==> config.mk <==
export PLATFORM = ihp-sg13g2
export DESIGN_NAME = stream_framer
export DESIGN_NICKNAME = d
export VERILOG_FILES = /design/src/rtl/stream_pkg.sv /design/src/rtl/stream_framer.sv
export SDC_FILE = /design/constraint.sdc
export NUM_CORES = 1
export LEC_CHECK = 0
export BUFFER_PORTS_ARGS = -buffer_cell sg13g2_buf_1
export CORE_UTILIZATION = 35
export DETAILED_ROUTE_END_ITERATION = 8
export GPL_TIMING_DRIVEN = 0
export PLACE_DENSITY = 0.56
export SLEW_MARGIN = 0
export SYNTH_ARGS = -nofsm -noshare
export SYNTH_HDL_FRONTEND = slang
export SYNTH_SLANG_ARGS = --single-unit
==> constraint.sdc <==
create_clock -name clk -period 2.35 [get_ports clk]
set_input_delay 0.1175 -clock clk [delete_from_list [all_inputs] [get_ports clk]]
set_output_delay 0.1175 -clock clk [all_outputs]
set_load 0.02 [all_outputs]
==> src/rtl/stream_pkg.sv <==
// Shared types and constants for the stream framing blocks.
package stream_pkg;

    typedef enum logic [1:0] {
        IDLE = 2'd0,
        PAY  = 2'd1,
        CSUM = 2'd2
    } framer_state_e;

    localparam logic [7:0] HEADER_DEFAULT = 8'hA5;

endpackage : stream_pkg

==> src/rtl/stream_framer.sv <==
// Wraps a byte stream into frames of HEADER, PAYLOAD_LEN payload beats and an XOR checksum.
// All framed beats leave through one registered output stage with valid/ready flow control.
module stream_framer
    import stream_pkg::*;
#(
    parameter int                    DATA_WIDTH  = 8,
    parameter int                    PAYLOAD_LEN = 4,
    parameter logic [DATA_WIDTH-1:0] HEADER      = DATA_WIDTH'(HEADER_DEFAULT)
) (
    input  logic                  clk,
    input  logic                  rst,
    input  logic                  s_valid,
    input  logic [DATA_WIDTH-1:0] s_data,
    output logic                  s_ready,
    output logic                  m_valid,
    output logic [DATA_WIDTH-1:0] m_data,
    output logic                  m_last,
    input  logic                  m_ready,
    output logic [15:0]           frame_count,
    output logic                  busy
);

    localparam int               CNT_W    = (PAYLOAD_LEN > 1) ? $clog2(PAYLOAD_LEN) : 1;
    localparam logic [CNT_W-1:0] LAST_IDX = CNT_W'(PAYLOAD_LEN - 1);

    framer_state_e         state_q;
    logic [CNT_W-1:0]      cnt_q;
    logic [DATA_WIDTH-1:0] csum_q;
    logic [DATA_WIDTH-1:0] csum_d;
    logic                  m_valid_q;
    logic [DATA_WIDTH-1:0] m_data_q;
    logic                  m_last_q;
    logic [15:0]           frame_count_q;
    logic                  load;

    // The output register may take a new beat when it is empty or being drained.
    assign load    = !m_valid_q || m_ready;
    assign s_ready = (state_q == PAY) && load;
    assign csum_d  = csum_q ^ s_data;

    always_ff @(posedge clk or posedge rst) begin
        if (rst) begin
            state_q       <= IDLE;
            cnt_q         <= '0;
            csum_q        <= '0;
            m_valid_q     <= 1'b0;
            m_data_q      <= '0;
            m_last_q      <= 1'b0;
            frame_count_q <= '0;
        end else begin
            case (state_q)
                IDLE: begin
                    if (load) begin
                        if (s_valid) begin
                            m_valid_q <= 1'b1;
                            m_data_q  <= HEADER;
                            m_last_q  <= 1'b0;
                            cnt_q     <= '0;
                            csum_q    <= '0;
                            state_q   <= PAY;
                        end else begin
                            m_valid_q <= 1'b0;
                        end
                    end
                end
                PAY: begin
                    if (load) begin
                        if (s_valid) begin
                            m_valid_q <= 1'b1;
                            m_data_q  <= s_data;
                            m_last_q  <= 1'b0;
                            csum_q    <= csum_d;
                            cnt_q     <= cnt_q + CNT_W'(1);
                            if (cnt_q == LAST_IDX) begin
                                state_q <= CSUM;
                            end
                        end else begin
                            m_valid_q <= 1'b0;
                        end
                    end
                end
                CSUM: begin
                    if (load) begin
                        m_valid_q     <= 1'b1;
                        m_data_q      <= csum_q;
                        m_last_q      <= 1'b1;
                        frame_count_q <= frame_count_q + 16'd1;
                        state_q       <= IDLE;
                    end
                end
                default: begin
                    state_q <= IDLE;
                end
            endcase
        end
    end

    assign m_valid     = m_valid_q;
    assign m_data      = m_data_q;
    assign m_last      = m_last_q;
    assign frame_count = frame_count_q;
    assign busy        = (state_q != IDLE) || m_valid_q;

endmodule : stream_framer
-- Word-level counts from Yosys, hierarchy flattened
Cells that the tools add are included.
- register bits: 38
- bits in latches: 0
- memory bits (writable): 0
- ROM bits: 0
- bits of input ports: 12
- output and inout bits: 28
- logic and storage cells: 67
- memories: 0
- add/subtract/negate cells: 2
- multiply operators: 0
- div/mod/pow operators: 0
- order comparisons: 0
- eq/ne operators: 11
- shifts and indexed selects: 0
- multiplexer cells: 30
- bitwise gates (word level): 1
- reductions and logical operators: 16
- operator list (kind ; number):
    $mux W8 ; 9
    $pmux W8 S3 ; 1
    $mux W2 ; 10
    $add A16 B1 Y16 const B ; 1
    $pmux W8 S2 ; 1
    $reduce_and A6 Y1 ; 2
    $ne A2 B2 Y1 const B ; 5
    $xor A8 B8 Y8 ; 1
    $ne A2 B1 Y1 const B ; 3
    $pmux W2 S3 ; 1
    $reduce_bool A2 Y1 ; 3
    $mux W1 ; 5
    $reduce_and A5 Y1 ; 1
    $eq A2 B2 Y1 const B ; 2
    $pmux W1 S2 ; 2
    $pmux W2 S2 ; 1
    $reduce_and A4 Y1 ; 1
    $reduce_and A3 Y1 ; 1
    $reduce_bool A3 Y1 ; 1
    $add A2 B1 Y2 const B ; 1
    $eq A2 B1 Y1 const B ; 1
    $logic_not A2 Y1 ; 1
    $logic_or A1 B1 Y1 ; 2
    $reduce_and A2 Y1 ; 1
    3 further kinds ; 3

-- Logic depth before layout (Yosys ltp)
Gate-level depths: netlist of run 1.
- depth after elaboration: 5
- gate-level depth with buffers: 7
- mapped depth without buffers: 4

-- Worst setup path before layout of run 1
OpenSTA, ideal clock, no wires.
- kind: reg-to-reg
- from: register frame_count_q[2], in the netlist frame_count[2]
- to: register frame_count_q[15], in the netlist frame_count[15]
- library setup time: 125 ps
- arrival: 990 ps
- required time: 2225 ps
- slack: 1236 ps
- stages on the path, launching flop included: 6
- path buffers: 1
- path through: dfrbpq_1 -> and4_1 -> nand4_1 -> buf_4 -> nor4_1 -> xor2_1
- longest elaborated chain between the ends: 1
- ends and longest elaborated chain (what ; RTL line ; RTL):
    from (decl) ; stream_framer.sv:33 ; logic [15:0] frame_count_q;
    from (signal assigned) ; stream_framer.sv:87 ; frame_count_q <= frame_count_q + 16'd1;
    $add A16 B1 Y16 ; stream_framer.sv:87 ;
No other way between the ends.
A chain may end at the register's enable or synchronous reset.

-- Worst setup path after layout of run 1
- from: register state_q[0]
- to: register frame_count_q[10], in the netlist frame_count[10]
- longest elaborated chain between the ends: 2
- ends and longest elaborated chain (what ; RTL line ; RTL):
    from (decl) ; stream_framer.sv:26 ; framer_state_e state_q;
    from (signal assigned) ; stream_framer.sv:43 ; state_q <= IDLE;
    from (signal assigned) ; stream_framer.sv:60 ; state_q <= PAY;
    from (signal assigned) ; stream_framer.sv:75 ; state_q <= CSUM;
    $eq A2 B2 Y1 ; stream_framer.sv:51 ; case (state_q)
    $reduce_and A2 Y1 (no line) ; -- ;
No other way between the ends.

==> results.txt, run 1 <==
- CTS hold repair buffers: 0
- Sequential share of power: 62.2%
- The max-fanout violation count came to 0.
* Setup Skew: 0.00338 ns
- Number of maximum-capacitance violations: 0
- The worst register-to-register path has a setup slack of 0.67 ns.
* Number of clock sinks: 38
- Pin placement for this block handled 40 I/O pins.
* Setup Total Neg Slack: 0 ns
* Final cell count without fillers: 253
- First-pass GRT wire length: 10200 microns
* Final Slew Violations: 0
- Pwr Density: 491 nW/um^2
- Starting density of the core: 36.4%
- Top post-synthesis cells by area: dfrbpq_1 (56%), nand2_1 (3.7%), nand4_1 (3.6%)
- Dominant cell by count in the synthesized netlist: dfrbpq_1
- Final instance area: 3890 sq um
- Switching part of the total power: 25.3%
- Placement row count: 25
* Width of the chip: 133 microns
- # H-tree levels: 3
- Setup violations remaining at the end of the flow were counted as 0.
- Proportion of layout cells with a drive suffix above 1: 5.53%
- Worst r2r src: state_q[0]$_DFFE_PP0P_
* Cell types with the highest counts after synthesis: dfrbpq_1 (38), inv_1 (18), nand2_1 (17), nand3_1 (11), nand4_1 (11)
- Clock tree root driver cell: buf_4
- Maximum achievable frequency: 595 MHz
- Number of vias after detailed routing: 1495
* Logic depth of the worst register-to-register path: 10
* Drt first pass iters: 4
- Clk Latency, worst-skew pair: 0.23 ns
- Remaining number of nets flagged by the antenna check after routing: 0
- Startpoint-to-endpoint class of the critical path: flop to flop
- Final critical delay including setup and external delays: 1.68 ns
- Via count of the first global-routing pass: 1564
- Hold Crit Endpoint: csum_q[7]$_DFFE_PP0P_
* Maximum number of pins on one net before global-route repair: 9
- Clock transition time at the flip-flop clock pins of the worst setup and hold paths: 0.04 ns
- The die is 133 microns tall.
- Area of the die: 17600 sq um
* Clock Power Share: 15.4%
* Combinational Power Share: 22.4%
- The worst hold path begins at s_data[7].
- Summed over all instances, the cell type with the most area after synthesis is dfrbpq_1.
* Type of element capturing the critical path: flop
* Area used by multi-input combinational logic: 1280 sq um
- Post-synthesis instance total: 186
- Worst reg2reg path endpoint: frame_count[10]$_DFFE_PP0P_
- Final WL: 6410 microns
* Combined area of all synthesized cells: 3340 sq um
- Post-Place Cells: 242
* Required @ worst endpoint: 2.45 ns
* Least-Margin Pin Slew: 0.240 ns
* LEAKAGE: 345 nW
- Port buffering added 39 buffers.
* Instance area after placement: 3740 sq um
- Registers take 1860 sq um.
- The number of setup buffers added after CTS is 0.
* Cell-internal power: 0.00142 W
* CTS-repair resized insts: 0
- Total track usage: 5.46%
- Yosys reg bits: 38
- Synth-to-Final Area Change: 16.4%
- Post-detailed-route via-to-cell ratio: 5.91
- IR analysis of the VDD net gives a maximum drop of 2.55 mV.
- TritonCTS buffer count: 9
- At the end of routability-driven placement, the weighted congestion stood at 0.476.
* Clock Path Buffers: 2
- Detailed-route DRC error count: 0
* Headroom to the max-slew limit: 90.4%
- Max FO, Critical Path: 8
- Net Sw Power: 0.000483 W
- The final critical path takes up 71.5% of the cycle.
* Initial detailed-routing violation count: 120
* Class of the tightest hold or removal check: primary input to flop
- Post-synthesis cell type count: 26
* HPWL Detailed: 4880 microns
* Setup repair after global routing missed its margin: no
- For this run, the register share of the synthesized area comes to 55.8%.
- Number of warnings reported in the yosys synthesis log: 1
* TritonCTS clock tree: done
- In this run the standard cell core region covers 9160 sq um.
- Dominant synthesized flop cell: dfrbpq_1
* Status: finished clean
- Critical Path AT: 1.78 ns
- Counting the fill cells in the layout gives 576.
* Area share of the largest cell type after synthesis: 55.8%
* Hold Crit Depth: 3
- The worst setup path is launched from a flop.
- Global routing finished with a remaining overflow of 0.
* Initial antenna violation count: 0
- Number of antenna cells inserted: 0
- Count of final hold-check violations: 0
* NumNets Final: 265
- Synthesized area per cell: 17.9 sq um
- Well tap count: 0
- Routed wirelength normalized by instance count: 25.3 microns
- The number of nets handed over by synthesis was 198.
- Overall power consumption after layout is estimated at 0.00191 W.
==> worst max-delay path by stage <==
| stage | from | endpoint | slack, ns | cells past startpoint |
|---|---|---|---|---|
| after CTS | state_q[0]$_DFFE_PP0P_ | frame_count[10]$_DFFE_PP0P_ | 0.65 | 10 |
| after global routing | state_q[0]$_DFFE_PP0P_ | frame_count[10]$_DFFE_PP0P_ | 0.50 | 10 |
| after detailed placement | state_q[0]$_DFFE_PP0P_ | frame_count[10]$_DFFE_PP0P_ | 0.67 | 10 |
| final | state_q[0]$_DFFE_PP0P_ | frame_count[10]$_DFFE_PP0P_ | 0.67 | 10 |
| after global placement | rst | m_data[7]$_DFFE_PP0P_ | 1.0 | 2 |
| after floorplan | frame_count[2]$_DFFE_PP0P_ | frame_count[15]$_DFFE_PP0P_ | 1.24 | 5 |
==> cell usage in the layout, fill, tap and decap left out <==
master	synthesis	routed
a21oi_1	6	6
a22oi_1	8	8
and2_1	1	1
and3_1	1	1
and4_1	3	3
buf_1	5	61
buf_4	1	10
buf_8	2	2
dfrbpq_1	38	38
inv_1	18	20
mux2_1	4	4
nand2_1	17	17
nand2b_1	4	4
nand3_1	11	11
nand3b_1	6	6
nand4_1	11	11
nor2_1	9	9
nor2b_1	4	4
nor2b_2	1	1
nor3_1	5	5
nor3_2	1	1
nor4_1	4	4
o21ai_1	9	9
or3_1	1	1
xnor2_1	8	8
xor2_1	8	8
==> final cells by class <==
cell class / instances / share of cell area, %
clock inverter: 2 / 0.280
sequential: 38 / 47.9
clock buffer: 9 / 3.36
multi-input combinational: 122 / 33.0
timing repair buffer: 56 / 10.5
inverter: 18 / 2.52
buffer: 8 / 2.52
==> stage by stage <==
stage / hold WS (ns) / util [%] / worst slack, ns
after floorplan: 0.226 / - / 1.24
after global placement: 0.267 / 39.5 / 0.995
after detailed placement: 0.268 / 40.9 / 0.668
after CTS: 0.0702 / 42.4 / 0.650
after global routing: 0.0556 / 42.4 / 0.500
final: 0.0776 / 42.4 / 0.669
==> critical path, cell delays in order, from the launching register on <==
cell	delay, ns
dfrbpq_1	0.19
buf_8	0.07
buf_1	0.12
nor2b_2	0.08
buf_8	0.09
buf_1	0.16
nand4_1	0.20
buf_4	0.13
buf_1	0.16
nor4_1	0.22
xor2_1	0.13
==> cells by family (layout without fill, tap and decap cells) <==
group                     Yosys count  count (layout)  synth area share (%)
xor gates and xnor gates           16              16                  6.96
buffers and inverters              26              93                  5.87
muxes                               4               4                  2.17
DFF                                38              38                  55.8
and+or+nand+nor                    79              79                  22.6
AOI/OAI and AO/OA                  23              23                  6.68
==> sequential cells by signal, summed over array words and instances (netlist names) <==
register,cells
csum_q,8
state_q,2
m_data,8
frame_count,16
cnt_q,2
m_valid,1
m_last,1
==> power groups by stage <==
stage | sequential [W] | combinational, W | clock (W)
2_1_floorplan | 0.00123 | 0.000242 | 0
3_3_place_gp | 0.00119 | 0.000408 | 0
3_5_place_dp | 0.00120 | 0.000434 | 0
4_1_cts | 0.00119 | 0.000438 | 0.000303
5_1_grt | 0.00120 | 0.000486 | 0.000333
6_report | 0.00119 | 0.000428 | 0.000294
==> routing by layer <==
layer / GRT usage [%] / up-vias / wire, microns
Metal4: 0.0804 / 0 / 86
Metal3: 9.12 / 13 / 3110
Metal1: - / 803 / -
Metal2: 13.1 / 679 / 3210
Metal5: 0 / - / 0
Note: power is estimated with default switching activity, not from simulation.
==> run 2: changes to the inputs <==
- PLACE_DENSITY: 0.56 -> 0.59
- clock period: 2.35 -> 1.5 ns (I/O delays scaled with it)
==> run 2 against run 1 <==
Flip-flop and latch count did not move. Final cell count rose by 0.79%. Clock skew rose by 0.0020 ns. Die area did not move. Global-route usage barely moved. Critical endpoint is now frame_count[9]$_DFFE_PP0P_. Highest routed layer unchanged. Register-to-register slack got worse by 0.59 ns. Setup slack got worse by 0.59 ns. Non-clock buffer count rose by 2. Clock power rose by 55%. Fmax rose by 18%. Core utilization rose by 0.73 points. Worst hold slack got worse by 0.046 ns.
==> results.txt, run 2 (synthesized netlist as in run 1, its figures left out) <==
- Count of final hold-check violations: 0 (unchanged)
- Critical Path AT: 1.52 ns (-0.26 ns)
- The die outline width is 133 microns (unchanged).
- Setup Total Neg Slack: 0 ns (unchanged)
* Crit path launch type: flop
* Start point of the worst hold path: s_data[7]
- Critical Path Max Stage Delay: 0.19 ns (-0.03 ns)
- The insertion delay to the later sink of the worst-skew pair is 0.23 ns (about the same).
* Area of the die: 17600 sq um (unchanged)
* Status: finished clean
- Global-route congestion overflow total: 0 (unchanged)
* Worst reg2reg path endpoint: frame_count[9]$_DFFE_PP0P_
* Sequential share of power: 62.2% (about the same)
- Headroom to the max-slew limit: 90.2% (-0.22 points)
* Initial detailed-routing violation count: 85 (-29%)
* Number of antenna cells inserted: 0 (unchanged)
- Top library cells by usage in the layout, fill and taps aside: buf_1 (60), dfrbpq_1 (38), inv_1 (20)
- Gp weighted congestion: 0.484 (+1.6%)
* Placement row count: 25 (unchanged)
- The post-route clock period utilization was 94.9% (+23 points).
* Hold Crit Depth: 3 (unchanged)
* Clock transition time at the flip-flop clock pins of the worst setup and hold paths: 0.04 ns (about the same)
- Remaining number of nets flagged by the antenna check after routing: 0 (unchanged)
- Combinational Power Share: 22.5% (about the same)
- # H-tree levels: 3 (unchanged)
* Setup Skew: 0.00535 ns (+0.00197 ns)
- The total power divided by cell area came to 758 nW/um^2 (+54%).
* Least-Margin Pin Slew: 0.245 ns (+0.00546 ns)
- In this design, the largest share of critical-path delay is due to buffers and inverters.
- Setup repair after global routing could not meet its margin everywhere.
* Detailed-route DRC error count: 0 (unchanged)
- Cell with the largest stage delay on the worst path: dfrbpq_1
- Number of clock sinks: 38 (unchanged)
* Final critical delay including setup and external delays: 1.42 ns (-0.257 ns)
- Worst-path cell chain: buf_8, buf_2, nor2b_2, buf_8, buf_4, nand4_1, buf_4, buf_4, nor3_1, xnor2_1
* Starting density of the core: 36.4% (unchanged)
* Worst r2r src: state_q[0]$_DFFE_PP0P_
- Clock tree root driver cell: buf_4
- Worst vdd rail ir drop: 5.84 mV (+130%)
* Via count of the first global-routing pass: 1627 (+4.0%)
* Post-Place Worst Slack: -0.197 ns (-0.866 ns)
- Final Setup Violations: 0 (unchanged)
- The highest attainable clock frequency is 703 MHz (+18%).
- Clock Path Buffers: 2 (unchanged)
- The number of buffers created by CTS came to 9 (unchanged).
* Maximum number of pins on one net before global-route repair: 9 (unchanged)
* Core ar.: 9160 sq um (unchanged)
* NumNets Final: 267 (+0.75%)
- The number of optimization iterations in the first detailed-route pass was 4 (unchanged).
- Fillers: 583 (+1.2%)
- The tightest min-delay check is of the primary input to flop type.
- Total track usage: 5.47% (+0.012 points)
- First-pass GRT wire length: 10400 microns (+1.8%)
- The worst setup path is of the flop to flop kind.
- Most common cell after layout, fill and taps aside: buf_1
* Proportion of layout cells with a drive suffix above 1: 8.24% (+2.7 points)
* Max reg flops: 16 (unchanged)
- The number of buffers and inverters on the critical path was 6 (unchanged).
* CTS hold repair buffers: 0 (unchanged)
* Post-detailed-route via-to-cell ratio: 5.98 (+1.1%)
* HPWL Detailed: 4960 microns (+1.6%)
- LEAKAGE: 338 nW (-2.0%)
- Initial antenna violation count: 0 (unchanged)
* Max FO, Critical Path: 8 (unchanged)
- The switching portion of total power came to 25.4% (+0.057 points).
- Type of element capturing the critical path: flop
- The internal power is 0.00223 W (+57%).
- Count of pins on the block boundary: 40 (unchanged)
* Number of vias after detailed routing: 1524 (+1.9%)
- The area growth from synthesis to layout is 18.4%.
* Number of maximum-capacitance violations: 0 (unchanged)
* Well tap count: 0 (unchanged)
* Routed wirelength normalized by instance count: 26.0 microns (+2.7%)
- The count of final max-slew check failures is 0 (unchanged).
* CP Launch Point: state_q[0]$_DFFE_PP0P_
* Max-fanout violation count: 0 (unchanged)
- Clock Power Share: 15.3% (about the same)
* Net Sw Power: 0.000761 W (+57%)
- Most used cell along the critical path: buf_4
- TritonCTS built the clock tree.
* Slack of the worst reg-to-reg path: 0.08 ns (-0.59 ns)
* Logic depth of the worst register-to-register path: 10 (unchanged)
* Input/output buffers: 39 (unchanged)
- The required time at the worst-slack endpoint was 1.60 ns (-0.85 ns).
* Hold Crit Endpoint: csum_q[7]$_DFFE_PP0P_
- Final WL: 6630 microns (+3.6%)
* Die extent in y: 133 microns (unchanged)
- The least setup slack across all paths after layout came to 0.0767 ns (-0.593 ns).
* Cell depth of the worst setup path: 10 (unchanged)
[run 2: stage by stage]
| step | instances | instance area [sq um] | hold slack (ns) | total power, W | utilization, % |
|---|---|---|---|---|---|
| finish | 255 | 3950 | 0.0319 | 0.00300 | 43.1 |
| global placement | 225 | 3620 | 0.262 | 0.00251 | 39.5 |
| CTS | 255 | 3930 | 0.0207 | 0.00302 | 42.9 |
| detailed placement | 243 | 3750 | 0.265 | 0.00256 | 41.0 |
| floorplan | 186 | 3340 | 0.183 | 0.00231 | - |
| global route | 255 | 3950 | 0.0250 | 0.00315 | 43.1 |
[run 2: power groups by stage]
stage          clock network [W]  registers, W  logic (W)
4_1_cts                 0.000472       0.00187   0.000683
5_1_grt                 0.000511       0.00189   0.000751
3_5_place_dp                   0       0.00188   0.000680
6_report                0.000457       0.00186   0.000675
2_1_floorplan                  0       0.00193   0.000379
3_3_place_gp                   0       0.00187   0.000636
[run 2: timing repair]
action / CTS / global route
resized for setup: 5 / 4
endpoints found under the setup margin: 8 / 6
pin swaps: 1 / 3
setup buffers: 1 / 0
[run 2: worst min-delay path: stages]
cell and delay, ns:
buf_1 0.06, nand2b_1 0.04, o21ai_1 0.05
[run 2: final cells by class]
class	instances	area, sq um	share of cell area, %
Buffer	8	98.0	2.48
Clock buffer	9	131	3.30
Clock inverter	2	10.9	0.275
Inverter	18	98.0	2.48
Multi-Input combinational cell	122	1320	33.3
Sequential cell	38	1860	47.1
Timing Repair Buffer	58	437	11.1
[run 2: metal layers]
metal / routed length (microns) / vias up / track usage, % / part of all wire (%)
Metal1: - / 812 / - / -
Metal2: 3660 / 702 / 13.9 / 55
Metal3: 2950 / 10 / 8.64 / 45
Metal4: 20 / 0 / 0 / 0.30
Metal5: 0 / - / 0 / 0
[run 2: how the worst max path moves through the flow]
stage / to / slack, ns
after floorplan: frame_count[15]$_DFFE_PP0P_ / 0.39
after global placement: frame_count[12]$_DFFE_PP0P_ / 0.19
after detailed placement: frame_count[15]$_DFFE_PP0P_ / -0.20
after CTS: frame_count[15]$_DFFE_PP0P_ / 0.03
after global routing: frame_count[10]$_DFFE_PP0P_ / -0.009
final: frame_count[9]$_DFFE_PP0P_ / 0.08
==> run 3: changes to the inputs <==
- HOLD_SLACK_MARGIN: not set -> 0.05
==> run 3 against run 2 <==
Final cell count grew 0.78%. Critical endpoint unchanged. Global-route usage about the same. Register-to-register slack hardly changed. Critical path type unchanged. Die area did not move. Worst hold slack gained 0.039 ns. Largest cell class unchanged.
==> results.txt, run 3 (synthesized netlist as in run 1, its figures left out) <==
- Setup repair after global routing could not meet its margin everywhere.
- The startpoint identified for the worst register-to-register timing path is state_q[0]$_DFFE_PP0P_.
* Setup WS post-layout: 0.0773 ns (+0.000618 ns)
* Post-Place Worst Slack: -0.197 ns (unchanged)
- Proportion of layout cells with a drive suffix above 1: 8.17% (-0.064 points)
- The number of optimization iterations in the first detailed-route pass came to 4 (unchanged).
- The worst hold path begins at s_data[1].
- The net count of the finished layout was 269 (+0.75%).
- Max reg flops: 16 (unchanged)
- Width of the chip: 133 microns (unchanged)
* Final WL: 6640 microns (+0.12%)
- Placement row count: 25 (unchanged)
- The number of placed cells counting well taps is 243 (unchanged).
* Max-fanout violation count: 0 (unchanged)
* Number of antenna cells inserted: 0 (unchanged)
* Worst vdd rail ir drop: 5.85 mV (about the same)
- Maximum achievable frequency: 703 MHz (about the same)
- CP Launch Point: state_q[0]$_DFFE_PP0P_
- Type of element capturing the critical path: flop
- Leaving out fill and tap cells, the most frequent cell in the layout is buf_1.
* Clock transition time at the flip-flop clock pins of the worst setup and hold paths: 0.04 ns (about the same)
* Final instance area: 3990 sq um (+0.83%)
* Number of clock sinks: 38 (unchanged)
* Least-Margin Pin Slew: 0.239 ns (-0.00648 ns)
- Gp weighted congestion: 0.484 (unchanged)
* Count of final hold-check violations: 0 (unchanged)
- HPWL Detailed: 4960 microns (unchanged)
- LEAKAGE: 336 nW (-0.47%)
- The via count of the first global-routing pass is 1638 (+0.68%).
- Critical Path AT: 1.52 ns (about the same)
- Combinational Power Share: 22.6% (about the same)
- Sequential share of power: 62.1% (about the same)
* Status: finished clean
* Input/output buffers: 39 (unchanged)
* Count of pins on the block boundary: 40 (unchanged)
- The number of vias in the routed layout was 1522 (-0.13%).
* Switching part of the total power: 25.4% (about the same)
* Starting density of the core: 36.4% (unchanged)
- The instance area after placement came to 3750 sq um (unchanged).
- Synth-to-Final Area Change: 19.4%
* TritonCTS clock tree: done
- The internal power is 0.00224 W (+0.12%).
- The pin count of the biggest net entering global routing came to 9 (unchanged).
- Number of maximum-capacitance violations: 0 (unchanged)
- Max FO, Critical Path: 8 (unchanged)
- The DRC violation total after the first TritonRoute iteration came to 95 (+12%).
- Final Slew Violations: 0 (unchanged)
- First-pass GRT wire length: 10400 microns (+0.21%)
- The headroom to the max-slew limit came to 90.5% (+0.26 points).
- The worst hold path belongs to the class primary input to flop.
- The tree is rooted in a buf_4.
- The final core area utilization was 43.5% (+0.36 points).
* Detailed-route DRC error count: 0 (unchanged)
- Net Sw Power: 0.000763 W (+0.25%)
- The number of H-tree branching levels came to 3 (unchanged).
* Setup Skew: 0.00548 ns (+0.000127 ns)
- Die extent in y: 133 microns (unchanged)
- Final worst path period share: 94.8% (about the same)
- Leaving out fill and tap cells, the most frequent cells in the layout are buf_1 (60), dfrbpq_1 (38), inv_1 (20).
- Well tap count: 0 (unchanged)
* Final Setup Violations: 0 (unchanged)
- Post-detailed-route via-to-cell ratio: 5.92 (-0.91%)
* Routed wirelength normalized by instance count: 25.8 microns (-0.66%)
* TritonCTS buffer count: 9 (unchanged)
* Startpoint-to-endpoint class of the critical path: flop to flop
- Global-route congestion overflow total: 0 (unchanged)
* Total track usage: 5.48% (+0.0058 points)
- Pwr Density: 753 nW/um^2 (-0.67%)
- The worst setup path is launched from a flop.
- The core area is 9160 sq um (unchanged).
- Final cell count without fillers: 257 (+0.78%)
- The final critical-path required period was 1.42 ns (-0.000618 ns).
- The required time at the worst-slack endpoint was 1.60 ns (about the same).
* Initial antenna violation count: 0 (unchanged)
- The clock network fraction of total power is 15.3% (about the same).
* Clock Path Buffers: 2 (unchanged)
- The insertion delay to the later sink of the worst-skew pair is 0.23 ns (about the same).
- Area of the die: 17600 sq um (unchanged)
* Remaining number of nets flagged by the antenna check after routing: 0 (unchanged)
-- run 3: timing repair --
item                       CTS  global route
setup endpoints to repair    8             6
setup buffers                1             0
gates resized for setup      5             4
pin swaps                    1             3
hold endpoints to repair     2             0
hold buffers                 2             0
cloned                       0             0
-- run 3: final timing paths --
kind / to / cells after the start / slack [ns]
max in group asynchronous: m_last$_DFFE_PP0P_ / 5 / 0.89
max reg2reg: frame_count[9]$_DFFE_PP0P_ / 10 / 0.08
max: frame_count[9]$_DFFE_PP0P_ / 10 / 0.08
min reg2reg: frame_count[15]$_DFFE_PP0P_ / 1 / 0.27
min: csum_q[1]$_DFFE_PP0P_ / 3 / 0.07
min in group asynchronous: state_q[0]$_DFFE_PP0P_ / 3 / 0.18
-- run 3: through the flow --
step | setup TNS [ns] | hold WS, ns | power [W]
after global placement | 0 | 0.262 | 0.00251
after CTS | 0 | 0.0640 | 0.00302
after floorplan | 0 | 0.183 | 0.00231
after global routing | -0.00889 | 0.0626 | 0.00316
final | 0 | 0.0710 | 0.00300
after detailed placement | -0.894 | 0.265 | 0.00256
-- run 3: layout make-up --
| type | instances | area (sq um) |
|---|---|---|
| Buffer | 8 | 98.0 |
| Clock buffer | 9 | 131 |
| Clock inverter | 2 | 10.9 |
| Fill cell | 582 | 5180 |
| Inverter | 18 | 98.0 |
| Multi-Input combinational cell | 122 | 1320 |
| Sequential cell | 38 | 1860 |
| Timing Repair Buffer | 60 | 470 |
-- run 3: metal layers --
metal | wire length [microns] | vias up | GRT usage [%]
Metal5 | 0 | - | 0
Metal2 | 3680 | 700 | 13.9
Metal1 | - | 816 | -
Metal3 | 2950 | 6 | 8.66
Metal4 | 17 | 0 | 0
-- run 3: power groups by stage --
stage	Combinational [W]	Sequential, W	Clock [W]
after floorplan	0.000379	0.00193	0
after global placement	0.000636	0.00187	0
after detailed placement	0.000680	0.00188	0
after CTS	0.000686	0.00187	0.000472
after global routing	0.000754	0.00189	0.000511
final	0.000678	0.00186	0.000458
-- run 3: worst max-delay path, cell delays in order, from the launching register on --
cell	delay [ns]
dfrbpq_1	0.19
buf_8	0.08
buf_2	0.11
nor2b_2	0.07
buf_8	0.08
buf_4	0.11
nand4_1	0.14
buf_4	0.13
buf_4	0.10
nor3_1	0.16
xnor2_1	0.13
